## config.mk

```make
export PLATFORM = ihp-sg13g2
export DESIGN_NAME = zad7_1
export DESIGN_NICKNAME = d
export VERILOG_FILES = /design/src/rtl/zad7_1_pkg.sv /design/src/rtl/zad7_1_lzc16.sv /design/src/rtl/zad7_1.sv
export SDC_FILE = /design/constraint.sdc
export NUM_CORES = 1
export LEC_CHECK = 0
export BUFFER_PORTS_ARGS = -buffer_cell sg13g2_buf_2
export CAP_MARGIN = 20
export CORE_MARGIN = 22
export CORE_UTILIZATION = 53
export DETAILED_ROUTE_END_ITERATION = 10
export GPL_TIMING_DRIVEN = 0
export PLACE_DENSITY = 0.75
export SLEW_MARGIN = 20
export SYNTH_ARGS = -nofsm -noshare
export SYNTH_HDL_FRONTEND = slang
export SYNTH_SLANG_ARGS = --single-unit
```

## constraint.sdc

```tcl
create_clock -name clk -period 2.05 [get_ports clk]
set_input_delay 0.3075 -clock clk [delete_from_list [all_inputs] [get_ports clk]]
set_output_delay 0.3075 -clock clk [all_outputs]
set_load 0.02 [all_outputs]
```

## src/rtl/zad7_1_pkg.sv

```systemverilog
// rtl/zad7_1_pkg.sv - binary16 field widths, constants and the packed half-float layout
package zad7_1_pkg;

  localparam int F16_EXP_W = 5;
  localparam int F16_MAN_W = 10;
  localparam int F16_BIAS  = 15;

  localparam logic [15:0] F16_POS_INF = 16'h7C00;
  localparam logic [15:0] F16_ZERO    = 16'h0000;

  typedef struct packed {
    logic                 sign;
    logic [F16_EXP_W-1:0] exp;
    logic [F16_MAN_W-1:0] man;
  } f16_t;

endpackage

```

## src/rtl/zad7_1_lzc16.sv

```systemverilog
// rtl/zad7_1_lzc16.sv - combinational 16-bit leading-zero counter with all-zero flag
module lzc16 (
  input  logic [15:0] i_data,
  output logic [3:0]  o_count,
  output logic        o_zero
);

  // Ascending scan: the highest set bit is the last one to write the count.
  always_comb begin
    o_count = 4'd0;
    for (int i = 0; i < 16; i++) begin
      if (i_data[i]) o_count = 4'(15 - i);
    end
  end

  assign o_zero = ~|i_data;

endmodule

```

## src/rtl/zad7_1.sv

```systemverilog
// rtl/zad7_1.sv - registered 16-bit integer to binary16 converter, RNE rounding, +inf clamp
// Define ZAD7_1_SIGNED_EN to treat input0 as two's complement.
import zad7_1_pkg::*;

module zad7_1 (
  input  logic        clk,
  input  logic        rst,
  input  logic [15:0] input0,
  output logic [15:0] output0
);

  logic        w_sign;
  logic [15:0] w_mag;
  logic [3:0]  w_lz;
  logic        w_zero;
  logic [14:0] w_norm;
  logic [9:0]  w_man_t;
  logic        w_guard;
  logic        w_sticky;
  logic        w_round_up;
  logic [10:0] w_man_sum;
  logic [5:0]  w_exp;
  f16_t        w_res;
  f16_t        r_out;

`ifdef ZAD7_1_SIGNED_EN
  assign w_sign = input0[15];
  assign w_mag  = input0[15] ? 16'(-input0) : input0;
`else
  assign w_sign = 1'b0;
  assign w_mag  = input0;
`endif

  lzc16 u_lzc (
    .i_data  (w_mag),
    .o_count (w_lz),
    .o_zero  (w_zero)
  );

  // Shift the leading one out of the top; what remains is mantissa, guard, sticky.
  assign w_norm     = 15'(w_mag << w_lz);
  assign w_man_t    = w_norm[14:5];
  assign w_guard    = w_norm[4];
  assign w_sticky   = |w_norm[3:0];
  assign w_round_up = w_guard & (w_sticky | w_man_t[0]);
  assign w_man_sum  = {1'b0, w_man_t} + 11'(w_round_up);
  assign w_exp      = 6'(F16_BIAS) + 6'(4'd15 - w_lz) + 6'(w_man_sum[10]);

  always_comb begin
    w_res = f16_t'(F16_ZERO);
    if (!w_zero) begin
      if (w_exp >= 6'd31) begin
        w_res = f16_t'({w_sign, F16_POS_INF[14:0]});
      end else begin
        w_res.sign = w_sign;
        w_res.exp  = w_exp[4:0];
        w_res.man  = w_man_sum[9:0];
      end
    end
  end

  always_ff @(posedge clk or posedge rst) begin
    if (rst) r_out <= f16_t'(F16_ZERO);
    else     r_out <= w_res;
  end

  assign output0 = r_out;

endmodule

```

## ihp-sg13g2_excerpts/config.mk

```make
# Some lines of ihp-sg13g2/config.mk
# The design's config.mk overrides what is set with ?=.
export DONT_USE_CELLS += \
sg13g2_lgcp_1 \
sg13g2_sighold \
sg13g2_slgcp_1 \
sg13g2_dfrbp_2
export IO_PLACER_V ?= Metal2
export IO_PLACER_H ?= Metal3
export MIN_ROUTING_LAYER    ?= Metal2
export MAX_ROUTING_LAYER    ?= Metal5
```

## ihp-sg13g2_excerpts/tech.lef

```lef
# Some lines of ihp-sg13g2/lef/sg13g2_tech.lef
LAYER Metal2
  TYPE ROUTING ;
  DIRECTION VERTICAL ;
  PITCH 0.48 ;
  WIDTH 0.20 ;
END Metal2
LAYER Metal3
  TYPE ROUTING ;
  DIRECTION HORIZONTAL ;
  PITCH 0.42 ;
  WIDTH 0.20 ;
END Metal3
LAYER Metal4
  TYPE ROUTING ;
  DIRECTION VERTICAL ;
  PITCH 0.48 ;
  WIDTH 0.20 ;
END Metal4
LAYER Metal5
  TYPE ROUTING ;
  DIRECTION HORIZONTAL ;
  PITCH 0.42 ;
  WIDTH 0.20 ;
END Metal5
# Some lines of ihp-sg13g2/lef/sg13g2_stdcell.lef
SITE CoreSite
  CLASS CORE ;
  SIZE 0.48 BY 3.78 ;
END CoreSite
```

## ihp-sg13g2_excerpts/setRC.tcl

```tcl
# Some lines of ihp-sg13g2/setRC.tcl
# kohm/um and pF/um, for estimates until the routed wires are extracted.
set_layer_rc -layer Metal2 -resistance 2.53519E-03 -capacitance 1.69121E-04
set_layer_rc -layer Metal3 -resistance 1.54329E-03 -capacitance 1.82832E-04
set_layer_rc -layer Metal4 -resistance 6.31424E-04 -capacitance 1.66454E-04
set_layer_rc -layer Metal5 -resistance 6.84051E-04 -capacitance 8.57431E-05
set_wire_rc -signal -resistance 2.07259E-03 -capacitance 1.73072E-04
set_wire_rc -clock -resistance 2.48603E-03 -capacitance 1.44812E-04
```

## ihp-sg13g2_excerpts/cells.lib

```liberty
/* Parts of the Liberty data used for synthesis and timing (excerpt, values as in the source). It
   holds, for a selection of cell families, the type with the most total area after synthesis of run
   1. Some cells of the worst setup path after layout of run 1 are included. Delay tables are given
   for some arcs of that path, cut to the rows and columns near its slews and loads. Further tables
   are examples, with their first few index points only. Everything else is left out. */
/* ihp-sg13g2/lib/sg13g2_stdcell_typ_1p20V_25C.lib */
library (sg13g2_stdcell_typ_1p20V_25C) {
  delay_model : table_lookup;
  capacitive_load_unit (1,pf);
  leakage_power_unit : "1pW";
  time_unit : "1ns";
  voltage_unit : "1V";
  nom_temperature : 25;
  nom_voltage : 1.2;
  operating_conditions (sg13g2_stdcell_typ_1p20V_25C) {
    process : 1;
    temperature : 25;
    voltage : 1.2;
  }
  lu_table_template (TIMING_DELAY_7x7ds1) {
    variable_1 : input_net_transition;
    variable_2 : total_output_net_capacitance;
  }
  power_lut_template (passive_POWER_7x1ds1) {
    variable_1 : input_transition_time;
  }
  cell (sg13g2_a21oi_1) {
    area : 9.072;
    cell_leakage_power : 114.477;
    pin (Y) {
      direction : "output";
      function : "!((A1*A2)+B1)";
    }
    pin (A1) {
      direction : "input";
      capacitance : 0.00301392;
    }
    pin (A2) {
      direction : "input";
      capacitance : 0.00304949;
    }
    pin (B1) {
      direction : "input";
      capacitance : 0.00287829;
    }
  }
  cell (sg13g2_a21oi_2) {
    area : 14.5152;
    pin (Y) {
      direction : "output";
      function : "!((A1*A2)+B1)";
      timing () {
        related_pin : "A2";
        timing_sense : negative_unate;
        timing_type : combinational;
        cell_rise (TIMING_DELAY_7x7ds1) {
          index_1 ("0.0966, 0.174, 0.3294");
          index_2 ("0.001, 0.0468");
          values ( \
            "0.0785486, 0.218856", \
            "0.0945351, 0.246691", \
            "0.115043, 0.29586" \
          );
        }
      }
    }
    pin (A1) {
      direction : "input";
      capacitance : 0.00581304;
    }
    pin (A2) {
      direction : "input";
      capacitance : 0.00608028;
    }
    pin (B1) {
      direction : "input";
      capacitance : 0.00564011;
    }
  }
  cell (sg13g2_and2_2) {
    area : 10.8864;
    pin (X) {
      direction : "output";
      function : "(A*B)";
      timing () {
        related_pin : "B";
        timing_sense : positive_unate;
        timing_type : combinational;
        cell_rise (TIMING_DELAY_7x7ds1) {
          index_1 ("0.0186, 0.0966, 0.174");
          index_2 ("0.001, 0.0468");
          values ( \
            "0.0863817, 0.164218", \
            "0.119986, 0.198528", \
            "0.144608, 0.224905" \
          );
        }
      }
    }
    pin (A) {
      direction : "input";
      capacitance : 0.00253864;
    }
    pin (B) {
      direction : "input";
      capacitance : 0.00255322;
    }
  }
  cell (sg13g2_buf_8) {
    area : 23.5872;
    pin (X) {
      direction : "output";
      function : "A";
      timing () {
        related_pin : "A";
        timing_sense : positive_unate;
        timing_type : combinational;
        cell_fall (TIMING_DELAY_7x7ds1) {
          index_1 ("0.0186, 0.0966");
          index_2 ("0.001, 0.1872, 0.312");
          values ( \
            "0.0630408, 0.128584, 0.164302", \
            "0.100198, 0.166951, 0.202729" \
          );
        }
      }
    }
    pin (A) {
      direction : "input";
      capacitance : 0.00856578;
    }
  }
  cell (sg13g2_dfrbpq_1) {
    area : 48.9888;
    cell_leakage_power : 510.516;
    pin (Q) {
      direction : "output";
      function : "IQ";
    }
    pin (CLK) {
      direction : "input";
      capacitance : 0.00276968;
      internal_power () {
        rise_power (passive_POWER_7x1ds1) {
          index_1 ("0.0186, 0.0966, 0.174");
          values ( \
            "0.0110468, 0.0106605, 0.0106869" \
          );
        }
      }
    }
    pin (D) {
      direction : "input";
      capacitance : 0.00141962;
    }
    pin (RESET_B) {
      direction : "input";
      capacitance : 0.00508666;
    }
    ff (IQ,IQN) {
      clear : "RESET_B'";
      clocked_on : "CLK";
      next_state : "D";
    }
  }
  cell (sg13g2_nand2_1) {
    area : 7.2576;
    cell_leakage_power : 81.2456;
    pin (Y) {
      direction : "output";
      function : "!(A*B)";
    }
    pin (A) {
      direction : "input";
      capacitance : 0.00288593;
    }
    pin (B) {
      direction : "input";
      capacitance : 0.00297812;
    }
  }
  cell (sg13g2_nand4_1) {
    area : 10.8864;
    pin (Y) {
      direction : "output";
      function : "!(A*B*C*D)";
      timing () {
        related_pin : "A";
        timing_sense : negative_unate;
        timing_type : combinational;
        cell_fall (TIMING_DELAY_7x7ds1) {
          index_1 ("0.174, 0.3294");
          index_2 ("0.001, 0.0234");
          values ( \
            "0.101703, 0.302745", \
            "0.128065, 0.362824" \
          );
        }
      }
    }
    pin (A) {
      direction : "input";
      capacitance : 0.00287103;
    }
    pin (B) {
      direction : "input";
      capacitance : 0.00301034;
    }
    pin (C) {
      direction : "input";
      capacitance : 0.00302907;
    }
    pin (D) {
      direction : "input";
      capacitance : 0.00299934;
    }
  }
  cell (sg13g2_nor4_2) {
    area : 21.7728;
    pin (Y) {
      direction : "output";
      function : "!(A+B+C+D)";
      timing () {
        related_pin : "B";
        timing_sense : negative_unate;
        timing_type : combinational;
        cell_rise (TIMING_DELAY_7x7ds1) {
          index_1 ("0.0186, 0.0966");
          index_2 ("0.001, 0.0468, 0.078");
          values ( \
            "0.106402, 0.381209, 0.565723", \
            "0.131772, 0.407908, 0.592791" \
          );
        }
      }
    }
    pin (A) {
      direction : "input";
      capacitance : 0.00575888;
    }
    pin (B) {
      direction : "input";
      capacitance : 0.00571716;
    }
    pin (C) {
      direction : "input";
      capacitance : 0.00567206;
    }
    pin (D) {
      direction : "input";
      capacitance : 0.00553397;
    }
  }
  cell (sg13g2_o21ai_1) {
    area : 9.072;
    cell_leakage_power : 126.64;
    pin (Y) {
      direction : "output";
      function : "!((A1+A2)*B1)";
    }
    pin (A1) {
      direction : "input";
      capacitance : 0.00337155;
    }
    pin (A2) {
      direction : "input";
      capacitance : 0.0033406;
    }
    pin (B1) {
      direction : "input";
      capacitance : 0.00320963;
    }
  }
  cell (sg13g2_or2_1) {
    area : 9.072;
    pin (X) {
      direction : "output";
      function : "(A+B)";
      timing () {
        related_pin : "B";
        timing_sense : positive_unate;
        timing_type : combinational;
        cell_fall (TIMING_DELAY_7x7ds1) {
          index_1 ("0.0186, 0.0966, 0.174");
          index_2 ("0.001, 0.0234, 0.039");
          values ( \
            "0.0860163, 0.150795, 0.186651", \
            "0.117977, 0.183621, 0.219802", \
            "0.140645, 0.207804, 0.244218" \
          );
        }
      }
    }
    pin (A) {
      direction : "input";
      capacitance : 0.00246875;
    }
    pin (B) {
      direction : "input";
      capacitance : 0.00229712;
    }
  }
}
```

Word-level counts from Yosys, hierarchy flattened. Index checks and enable logic that the tools add are counted.

Register bits: 16. Input port bits: 18. Word-level logic and storage cells: 31.

$add $sub $neg: 4. $lt $le $gt $ge: 1. Shift operators: 1. Mux-type cells: 18. Bitwise logic cells: 2. Reductions and logical operators: 2.

Operator list (number): 4-bit two-way mux (16); 15-bit two-way mux (2); 16-bit OR reduction (1); 16-bit by 4-bit << shifter with 15-bit output (1); 10-bit by 1-bit adder with 11-bit output (1); 5-bit by 5-bit adder with 6-bit output (first input constant) (1); 6-bit by 1-bit adder with 6-bit output (1); 6-bit by 5-bit greater-or-equal comparator with 1-bit output (second input constant) (1); 4-bit by 4-bit subtractor with 5-bit output (first input constant) (1); 4-bit OR reduction (1); 1-bit AND (1); 1-bit OR (1).

Depth between registers and ports, before layout. Gate-level depths: netlist of run 1.

Word-level depth: 25. Depth in mapped cells: 13.

Cells and area by module. Synthesis of run 1 repeated with hierarchy kept, for this count alone.

Cells, all modules: 187. Area, all modules: 2842.9 um^2.

Modules (own cells, without submodules): zad7_1 (times used 1, cells each 152, area each 2496.4 um^2, sequential area each 734.8 um^2); lzc16 (times used 1, cells each 35, area each 346.6 um^2, sequential area each 0.0 um^2).

Worst setup path after synthesis of run 1. No wires, ideal clock.

Kind: input -> register. From: input input0[15]. To: register r_out (netlist bit output0[10]). Library setup time: 0.122 ns. Data arrival time: 1.868 ns. Data required time: 1.928 ns. Setup slack: 0.060 ns. Stages: 12. Buffers on the path: 3. Path through: buf_4 -> or3_1 -> a221oi_1 -> buf_4 -> or2_1 -> buf_4 -> a221oi_1 -> and2_1 -> nor4_1 -> nand4_1 -> or3_1 -> xnor2_1.

RTL lines: from (decl) (line zad7_1.sv:8) `input logic [15:0] input0,`; to (signal assigned) (line zad7_1.sv:63) `if (rst) r_out <= f16_t'(F16_ZERO);`; to (signal assigned) (line zad7_1.sv:64) `else r_out <= w_res;`; to (decl) (line zad7_1.sv:24) `f16_t r_out;`.

Use of the excerpt's cells after synthesis of run 1.
Instances and area: dfrbpq_1 (number 15, total area 734.8 um^2); o21ai_1 (number 28, total area 254.0 um^2); a21oi_1 (number 21, total area 190.5 um^2); nand2_1 (number 24, total area 174.2 um^2); nand4_1 (number 8, total area 87.1 um^2); nor4_2 (number 4, total area 87.1 um^2); or2_1 (number 7, total area 63.5 um^2); buf_8 (number 1, total area 23.6 um^2); a21oi_2 (number 1, total area 14.5 um^2); other types (26) (number 158, total area 1656.2 um^2); total (number 267, total area 3285.6 um^2).

Slew, load and delay along the final worst setup path of run 1. Extracted parasitics: loads include the wires, and delays are computed at the effective capacitance, not at the whole load.

Kind: input -> register. Arrival at the input port: 0.3075 ns.

Arc by arc: buf_4 (pins A -> X, transitions fall -> fall, wire delay to the input 0.0001 ns, slew at the input 0.0001 ns, load capacitance 0.0328 pF, arc delay 0.0754 ns); nor3_2 (pins A -> Y, transitions fall -> rise, wire delay to the input 0.0000 ns, slew at the input 0.0379 ns, load capacitance 0.0087 pF, arc delay 0.1103 ns); and2_2 (pins B -> X, transitions rise -> rise, wire delay to the input 0.0001 ns, slew at the input 0.0909 ns, load capacitance 0.0083 pF, arc delay 0.1300 ns); a221oi_1 (pins A1 -> Y, transitions rise -> fall, wire delay to the input 0.0001 ns, slew at the input 0.0363 ns, load capacitance 0.0041 pF, arc delay 0.0734 ns); buf_4 (pins A -> X, transitions fall -> fall, wire delay to the input 0.0000 ns, slew at the input 0.0804 ns, load capacitance 0.0144 pF, arc delay 0.1014 ns); buf_8 (pins A -> X, transitions fall -> fall, wire delay to the input 0.0002 ns, slew at the input 0.0276 ns, load capacitance 0.0342 pF, arc delay 0.0789 ns); or2_1 (pins B -> X, transitions fall -> fall, wire delay to the input 0.0003 ns, slew at the input 0.0278 ns, load capacitance 0.0099 pF, arc delay 0.1154 ns); buf_8 (pins A -> X, transitions fall -> fall, wire delay to the input 0.0001 ns, slew at the input 0.0474 ns, load capacitance 0.0343 pF, arc delay 0.0884 ns); nor4_2 (pins B -> Y, transitions fall -> rise, wire delay to the input 0.0007 ns, slew at the input 0.0284 ns, load capacitance 0.0154 pF, arc delay 0.1962 ns); nand4_1 (pins A -> Y, transitions rise -> fall, wire delay to the input 0.0001 ns, slew at the input 0.1954 ns, load capacitance 0.0140 pF, arc delay 0.2243 ns); a21oi_2 (pins A2 -> Y, transitions fall -> rise, wire delay to the input 0.0002 ns, slew at the input 0.2006 ns, load capacitance 0.0189 pF, arc delay 0.1592 ns); nand4_1 (pins C -> Y, transitions rise -> fall, wire delay to the input 0.0004 ns, slew at the input 0.1149 ns, load capacitance 0.0078 pF, arc delay 0.1654 ns); buf_2 (pins A -> X, transitions fall -> fall, wire delay to the input 0.0001 ns, slew at the input 0.1268 ns, load capacitance 0.0148 pF, arc delay 0.1257 ns); o21ai_1 (pins A1 -> Y, transitions fall -> rise, wire delay to the input 0.0001 ns, slew at the input 0.0377 ns, load capacitance 0.0041 pF, arc delay 0.0957 ns); and2_1 (pins A -> X, transitions rise -> rise, wire delay to the input 0.0000 ns, slew at the input 0.0787 ns, load capacitance 0.0016 pF, arc delay 0.0931 ns).

Data arrival time: 2.1428 ns. Data required time: 2.1134 ns. Setup slack: -0.0294 ns.

==> results.cfg, run 1 <==
[run]
max_cap_viol_count = 0

[sta]
relSlewSlack_pct = 88.10
max_slew.worst_pin.slew_ps = 298.3
finalHoldViolCount = 0
fmax_mhz = 480.9
hold_ws_ps = 381.7
fin_crit_ps = 2079
setup_viol = 4
fanout_violations = 0
drv_slew = 0
setup_ws_ps = -29.38
finalCritPeriodShare_pct = 101.4
setup_tns_ps = -46.13
rsz0062_at_grt = true

[setup_path]
cp-end-kind = flop
max_stage_delay_ps = 220
cp.arrival_ps = 2140
crit_family = simple AND/OR/NAND/NOR gates
cp.depth = 15
path_cells = buf_4 > nor3_2 > and2_2 > a221oi_1 > buf_4 > buf_8 > or2_1 > buf_8 > nor4_2 > nand4_1 > a21oi_2 > nand4_1 > buf_2 > o21ai_1 > and2_1
start_kind = primary input
slowest_stage = nand4_1
cp_num_buf_inv = 5
crit_fanout = 7
worst-endpoint-required_ps = 2110
cp-startpoint = input0[6]
path_class = primary input to flop

[die]
taps = 0
initial_core_util_pct = 55.55
dieArea_um2 = 15070
die_y_um = 122.7
io_pins = 34
core_area_um2 = 5915
rows = 20
die_w_um = 122.7

[drt]
first_pass_iters = 4
finalWirelength_um = 9172
antenna_left = 0
drtIter0Drc = 345
drc = 0
routed_via_density = 6.445
vias = 2404
wl_per_cell_um = 24.59

[cells_and_area]
drive_gt1_share_pct = 22.79
largest_register_ffs = 15
n_antenna_cell = 0
fin_util_pct = 78.74
layout.nets = 392
area_growth_pct = 41.74
final_area_um2 = 4658

[power]
switchingPower_w = 0.0002530
p_comb_share_pct = 37.9
p_leak_nw = 121.4
power.density_nw_per_um2 = 202.9
ir_drop_v = 0.001901
seqPwrFrac_pct = 46.1
clkPwrFrac_pct = 16.0
swShare_pct = 26.78
internal_power_w = 0.0006918

[global_route]
grt_first_pass_wirelength_um = 13390
grt_max_degree = 9
grt_usage_pct = 7.591
overflow = 0
grt_pass1_vias = 2137
grt_antenna_before_repair = 0

[placed_design]
place_congestion = 0.5109
dp_hpwl_um = 6459
dpl_cell_area_um2 = 3667
port_buffers = 30
place_ws_ps = -712.3

[clock_tree]
htreeDepth = 2
clock_path_buffers = 2
clkTransAtPathRegs_ps = 30
cts_num_sinks = 15
clockRootBuffer = buf_4
numCtsBuffers = 5
cts_tree = built

[synthesis]
ys_top_cells_by_count = o21ai_1 (28), nand2_1 (24), a21oi_1 (21)
synth_seq_cells = 15
ys_warn_count = 1
avgSynthCellArea_um2 = 12.31
synth_seq_area_share_pct = 22.37
syn_area_um2 = 3286
yosys-top-cells-area = dfrbpq_1 (22%), o21ai_1 (7.7%), a21oi_1 (5.8%)
syn_inst = 267
synth.most_common_cell = o21ai_1
synth.net_count = 285
synth_ff_type = dfrbpq_1
ys_types = 35
synth_top_area_share_pct = 22.37
synth_top_area_cell = dfrbpq_1

[outcome]
status = finished, violations left
violations = negative setup slack

[hold_path]
hold_path_class = primary input to flop
min_from = input0[0]
holdPathStages = 3
-- power by group through the flow --
stage               logic (W)  clock network [W]  registers (W)
global placement     0.000265                  0       0.000438
CTS                  0.000296           0.000157       0.000435
floorplan            0.000158                  0       0.000462
finish               0.000358           0.000151       0.000435
detailed placement   0.000276                  0       0.000439
global route         0.000385           0.000169       0.000436
-- tightest hold or removal path, cell delays in order --
cell	delay [ps]
buf_8	60
nor4_2	60
o21ai_1	80
-- kinds of logic after synthesis --
kind of cell,Yosys count,share of synthesized area [%]
buffers and inverters,31,8.504
flip-flops,15,22.37
AND/OR/NAND/NOR,137,40.31
AO/OA/AOI/OAI,69,21.25
XOR/XNOR,9,3.976
multiplexers,5,3.369
other,1,0.2209
-- timing repair --
item                                   4_1_cts  5_1_grt
endpoints found under the hold margin        0        0
resized for setup                           27       41
pin swaps                                   13       24
setup buffers                               27       31
hold buffers                                 0        0
setup endpoints to repair                   11       11
-- placed cells by master (no fill, tap or decap), types with 2 or more instances in the layout --
master / n
inv_1: 14
o21ai_1: 28
buf_2: 34
nand3_1: 14
mux2_1: 4
or3_1: 4
xor2_1: 2
nor4_2: 7
nand2_1: 21
or4_1: 2
xnor2_1: 7
buf_8: 15
nor2b_1: 7
a221oi_1: 7
buf_1: 59
a21o_1: 3
nor3_1: 3
nand2_2: 3
a21oi_1: 19
nand3b_1: 9
dfrbpq_1: 15
buf_4: 9
nand4_1: 8
and2_1: 12
a21oi_2: 3
nor3_2: 3
or2_1: 7
nor4_1: 4
a22oi_1: 8
buf_16: 6
nand2b_1: 11
nor2_1: 16
-- per-stage QoR --
step                      cells  total power, W
final                       373       0.0009449
after CTS                   345       0.0008889
after global placement      297       0.0007036
after global routing        373       0.0009906
after detailed placement    312       0.0007143
after floorplan             267       0.0006201
-- final cells by class --
cell class	instances	area, µm²
repair buffers	101	1114
clock inverters	1	5.443
multi-input cells	220	2346
inverters	13	70.76
fillers	252	1257
flip-flops and latches	15	734.8
clock buffers	5	72.58
tie cells	1	7.258
plain buffers	17	306.6
-- worst paths after layout --
path	endpoint	slack, ps
max	output0[9]$_DFF_PP0_	-30
min	output0[14]$_DFF_PP0_	380
max in group asynchronous	output0[10]$_DFF_PP0_	1230
min in group asynchronous	output0[1]$_DFF_PP0_	550
-- per-layer routing --
metal	GRT usage (%)	wire length, µm
Metal3	10.28	3503
Metal5	0	0
Metal4	0.7382	1163
Metal2	20.82	4505
(Power assumes the default switching activity.)
==> inputs of run 2 (changes only) <==
--- a/config.mk
+++ b/config.mk
@@ -7,2 +7,3 @@
 export LEC_CHECK = 0
+export ABC_AREA = 1
 export BUFFER_PORTS_ARGS = -buffer_cell sg13g2_buf_2
@@ -10,6 +11,6 @@
 export CORE_MARGIN = 22
-export CORE_UTILIZATION = 53
+export CORE_UTILIZATION = 50
 export DETAILED_ROUTE_END_ITERATION = 10
 export GPL_TIMING_DRIVEN = 0
-export PLACE_DENSITY = 0.75
+export PLACE_DENSITY = 0.74
 export SLEW_MARGIN = 20
--- a/constraint.sdc
+++ b/constraint.sdc
@@ -3,2 +3,2 @@
 set_output_delay 0.3075 -clock clk [all_outputs]
-set_load 0.02 [all_outputs]
+set_load 0.05 [all_outputs]
==> run 2 against run 1 <==
  * Hold slack better by 120 ps
  * Sequential power hardly changed
  * Total power is 3.8% lower
  * Final cell count is 19% lower
  * The flow still finishes with violations (negative setup slack)
  * Sequential share of layout area is 5.3 points higher
  * Via count is 31% lower
  * Area after synthesis is 26% lower
  * Utilization is 5.1 points lower
==> results.cfg, run 2 <==
[power]
p_comb_share_pct = 35.6
seqPwrFrac_pct = 47.5
p_leak_nw = 103.0
p_total_w = 0.0009093
swShare_pct = 28.22
clkPwrFrac_pct = 16.9
ir_drop_v = 0.0009095
switchingPower_w = 0.0002566
internal_power_w = 0.0006526
power.density_nw_per_um2 = 260.8

[synthesis]
syn_area_um2 = 2435
ys_top_cells_by_count = nand2_1 (42), inv_1 (26), nand3_1 (26)
yosys-top-cells-area = dfrbpq_1 (30%), nand2_1 (13%), nand3_1 (9.7%)
syn_inst = 213
synth_top_area_cell = dfrbpq_1
synth_ff_type = dfrbpq_1
synth_seq_area_share_pct = 30.18
synth.net_count = 231
synth_seq_cells = 15
synth.most_common_cell = nand2_1
synth_top_area_share_pct = 30.18
ys_warn_count = 1
avgSynthCellArea_um2 = 11.43
ys_types = 26

[drt]
routed_via_density = 5.503
drtIter0Drc = 107
vias = 1662
wl_metal3_um = 2297
drc = 0
finalWirelength_um = 5548
highest_layer = Metal4
wl_per_cell_um = 18.37
first_pass_iters = 4
antenna_left = 0
dr_wl_metal4_um = 241
wl_metal2_um = 3009

[sta]
max_slew.worst_pin.slew_ps = 230.1
setup_ws_ps = -367.7
finalCritPeriodShare_pct = 117.9
rsz0062_at_grt = true
fmax_mhz = 413.6
fanout_violations = 0
fin_crit_ps = 2418
finalHoldViolCount = 0
hold_ws_ps = 500.3
drv_slew = 0
relSlewSlack_pct = 90.82
setup_viol = 11

[die]
die_y_um = 113.8
io_pins = 34
core_area_um2 = 4736
dieArea_um2 = 12950
rows = 18
die_w_um = 113.8
initial_core_util_pct = 51.42
taps = 0

[placed_design]
place_congestion = 0.5158
dpl.cell_count = 255
place_ws_ps = -1260
dp_hpwl_um = 4135
port_buffers = 32

[cells_and_area]
n_antenna_cell = 0
layout.nets = 321
drive_gt1_share_pct = 26.49
layout_common_cells = buf_1 (42), nand2_1 (40), buf_2 (36), nand3_1 (26), inv_1 (24)
area_growth_pct = 43.22
largest_register_ffs = 15
mostFrequentLayoutCell = buf_1
fin_cells = 302

[setup_path]
start_kind = primary input
slowest_stage = nand4_1
path_class = primary input to flop
path_common_cell = nand2_2
cp-startpoint = input0[1]
max_stage_delay_ps = 180
worst-endpoint-required_ps = 2100
cp.arrival_ps = 2470
crit_fanout = 7
cp-end-kind = flop

[clock_tree]
clock_path_buffers = 2
hold_buffers = 0
htreeDepth = 2
clockRootBuffer = buf_4
numCtsBuffers = 5
clkTransAtPathRegs_ps = 30
cts_tree = built
cts_num_sinks = 15

[global_route]
grt_max_degree = 9
grt_first_pass_wirelength_um = 8647
overflow = 0
grt_antenna_before_repair = 0
grt_usage_pct = 6.056
grt_pass1_vias = 1529

[hold_path]
hold_end = output0[9]$_DFF_PP0_
holdPathStages = 5
hold_path_class = primary input to flop
min_from = input0[14]

[outcome]
status = finished, violations left
violations = negative setup slack

[run]
max_cap_viol_count = 0
==> run 2: what timing repair did <==
| item | 4_1_cts | 5_1_grt |
|---|---|---|
| gates resized for setup | 25 | 11 |
| gates cloned | 0 | 0 |
| pin swaps | 15 | 14 |
| setup buffers | 40 | 15 |
| endpoints found under the setup margin | 13 | 13 |
==> run 2: worst max-delay path: cells and delay by family <==
family                 cells  cell delay [ps]
AND/OR/NAND/NOR           24             1550
AO/OA/AOI/OAI              2              180
buffers and inverters      6              420
==> run 2: how the worst max path moves through the flow <==
stage / cells past startpoint / slack (ps) / to
final: 32 / -370 / output0[13]$_DFF_PP0_
after CTS: 33 / -310 / output0[13]$_DFF_PP0_
after global routing: 31 / -580 / output0[13]$_DFF_PP0_
after floorplan: 28 / -360 / output0[13]$_DFF_PP0_
after global placement: 29 / -820 / output0[13]$_DFF_PP0_
after detailed placement: 32 / -1260 / output0[13]$_DFF_PP0_
==> run 2: stage by stage <==
stage	TNS (ps)	instance area, µm²	util [%]
final	-2617	3487	73.64
after CTS	-2438	3409	71.99
after detailed placement	-11600	2820	59.54
after global placement	-5918	2747	58.01
after floorplan	-1899	2457	-
after global routing	-5088	3487	73.64
==> run 2: power groups by stage <==
stage	logic (W)	registers, W	clock network, W
2_1_floorplan	0.000121	0.000497	0
3_3_place_gp	0.000250	0.000435	0
3_5_place_dp	0.000256	0.000435	0
4_1_cts	0.000311	0.000433	0.000157
5_1_grt	0.000350	0.000434	0.000166
6_report	0.000323	0.000432	0.000154
==> run 2: layout make-up <==
| cell class | instances | area, µm² |
|---|---|---|
| Tie cell | 1 | 7.258 |
| Sequential cell | 15 | 734.8 |
| Multi-Input combinational cell | 162 | 1493 |
| Timing Repair Buffer | 83 | 869.1 |
| Fill cell | 242 | 1248 |
| Inverter | 29 | 183.3 |
| Buffer | 6 | 121.6 |
| Clock buffer | 5 | 72.58 |
| Clock inverter | 1 | 5.443 |
==> run 2: cells by family after synthesis <==
group                  after synthesis  synth area share (%)
other                                1                0.2981
buffers and inverters               35                 9.315
AND/OR/NAND/NOR                    115                 40.76
AO/OA/AOI/OAI                       42                 16.46
XOR/XNOR                             5                 2.981
flip-flops                          15                 30.18
==> run 2: metal layers <==
layer   vias to the layer above  global-route usage (%)
Metal4                        0                 0.07710
Metal3                       52                   8.409
Metal1                      884                       -
Metal2                      726                   16.92
Metal5                        -                       0
==> inputs of run 3 (changes only) <==
CELL_PAD_IN_SITES_DETAIL_PLACEMENT = 1   (was not set)
CELL_PAD_IN_SITES_GLOBAL_PLACEMENT = 2   (was not set)
CORE_UTILIZATION = 29   (was 50)
==> run 3 against run 2 <==
  * The flow still finishes with violations (negative setup slack)
  * Via count grew 6.8%
  * Non-clock buffer count is 30 higher
  * Global-route usage is 0.73 points lower
  * Combinational power increased by 13%
  * Hold slack better by 48 ps
  * Critical endpoint is now output0[11]$_DFF_PP0_
  * Maximum frequency down 2.9%
  * Highest routed layer unchanged
  * Setup slack got worse by 71 ps
  * Sequential power barely moved
==> results.cfg, run 3 (same netlist as run 2, synthesis figures left out) <==
[outcome]
status = finished, violations left
violations = negative setup slack

[drt]
antenna_left = 0
vias = 1775
wl_metal3_um = 2927
wl_metal2_um = 3917
first_pass_iters = 4
drc = 0
routed_via_density = 5.346
drtIter0Drc = 105
finalWirelength_um = 7016
dr_wl_metal4_um = 170
wl_per_cell_um = 21.13

[global_route]
grt_antenna_before_repair = 0
overflow = 0
grt_usage_pct = 5.326
grt_max_degree = 9
grt_pass1_vias = 1874
grt_first_pass_wirelength_um = 11020

[run]
max_cap_viol_count = 0

[power]
ir_drop_v = 0.002851
clkPwrFrac_pct = 15.8
switchingPower_w = 0.0002745
internal_power_w = 0.0006714
seqPwrFrac_pct = 45.7
p_leak_nw = 269.1
power.density_nw_per_um2 = 255.0
p_total_w = 0.0009461
swShare_pct = 29.01
p_comb_share_pct = 38.5

[cells_and_area]
n_antenna_cell = 0
area_growth_pct = 52.38
final_area_um2 = 3710
layout.nets = 351
largest_register_ffs = 15
layout_common_cells = buf_1 (73), buf_2 (36), nand2_1 (34), nand3_1 (26), inv_1 (25)
mostFrequentLayoutCell = buf_1
drive_gt1_share_pct = 26.20

[setup_path]
cp.arrival_ps = 2550
path_class = primary input to flop
cp-end-kind = flop
worst-endpoint-required_ps = 2110
max_stage_delay_ps = 190
start_kind = primary input
slowest_stage = nand4_1
crit_fanout = 4
path_common_cell = nand2_2

[die]
io_pins = 34
dieArea_um2 = 18400
core_area_um2 = 8274
rows = 24
initial_core_util_pct = 29.43
die_y_um = 135.6
taps = 0
die_w_um = 135.6

[sta]
relSlewSlack_pct = 89.58
fanout_violations = 0
finalCritPeriodShare_pct = 121.4
finalHoldViolCount = 0
fmax_mhz = 401.7
drv_slew = 0
rsz0062_at_grt = true
fin_crit_ps = 2489
hold_ws_ps = 548.1
setup_viol = 12
setup_tns_ps = -3607
setup_ws_ps = -439.2
max_slew.worst_pin.slew_ps = 261.3

[placed_design]
dp_hpwl_um = 5000
place_congestion = 0.4954
port_buffers = 32
dpl_cell_area_um2 = 2820

[clock_tree]
htreeDepth = 2
cts_tree = built
numCtsBuffers = 5
clkTransAtPathRegs_ps = 30
cts_num_sinks = 15
clock_path_buffers = 2
clockRootBuffer = buf_4

[hold_path]
hold_path_class = primary input to async pin
-- run 3: timing repair --
action,4_1_cts,5_1_grt
setup buffers,67,27
hold buffers,0,0
endpoints found under the setup margin,14,14
endpoints found under the hold margin,0,0
pin swaps,21,23
resized for setup,30,15
-- run 3: through the flow --
| stage | utilization (%) | setup WS, ps | cells |
|---|---|---|---|
| finish | 44.85 | -439.2 | 332 |
| detailed placement | 34.08 | -1383 | 255 |
| global placement | 33.20 | -959.2 | 245 |
| floorplan | - | -363.9 | 213 |
| CTS | 43.40 | -392.4 | 323 |
| global route | 44.85 | -630.1 | 332 |
-- run 3: worst max-delay path, delay by kind of cell --
family / cells / cell delay, ps
simple gates: 23 / 1540
buf+inv: 7 / 520
compound gates: 2 / 160
-- run 3: layer usage --
layer	global-route usage (%)	part of all wire, %	up-vias
Metal1	-	-	946
Metal2	14.31	56	798
Metal5	0	0	-
Metal3	7.665	42	31
Metal4	0.2381	2.4	0
-- run 3: how the worst max path moves through the flow --
stage	slack, ps	start	cells after the start	to
2_1_floorplan	-360	input0[1]	28	output0[13]$_DFF_PP0_
3_3_place_gp	-960	input0[1]	21	output0[13]$_DFF_PP0_
3_5_place_dp	-1380	input0[1]	32	output0[13]$_DFF_PP0_
4_1_cts	-390	input0[1]	32	output0[11]$_DFF_PP0_
5_1_grt	-630	input0[1]	32	output0[11]$_DFF_PP0_
6_report	-440	input0[1]	32	output0[11]$_DFF_PP0_
-- run 3: layout make-up --
cell class	count	area [µm²]
clock inverters	1	5.443
tie cells	1	7.258
flip-flops and latches	15	734.8
repair buffers	113	1058
clock buffers	5	72.58
plain buffers	6	121.6
fillers	669	4563
inverters	29	177.8
multi-input cells	162	1533
-- run 3: power by group through the flow --
| stage | Sequential (W) | Clock [W] | Combinational (W) |
|---|---|---|---|
| after floorplan | 0.000497 | 0 | 0.000121 |
| after global placement | 0.000435 | 0 | 0.000258 |
| after detailed placement | 0.000435 | 0 | 0.000264 |
| after CTS | 0.000432 | 0.000154 | 0.000344 |
| after global routing | 0.000433 | 0.000166 | 0.000402 |
| final | 0.000432 | 0.000150 | 0.000364 |
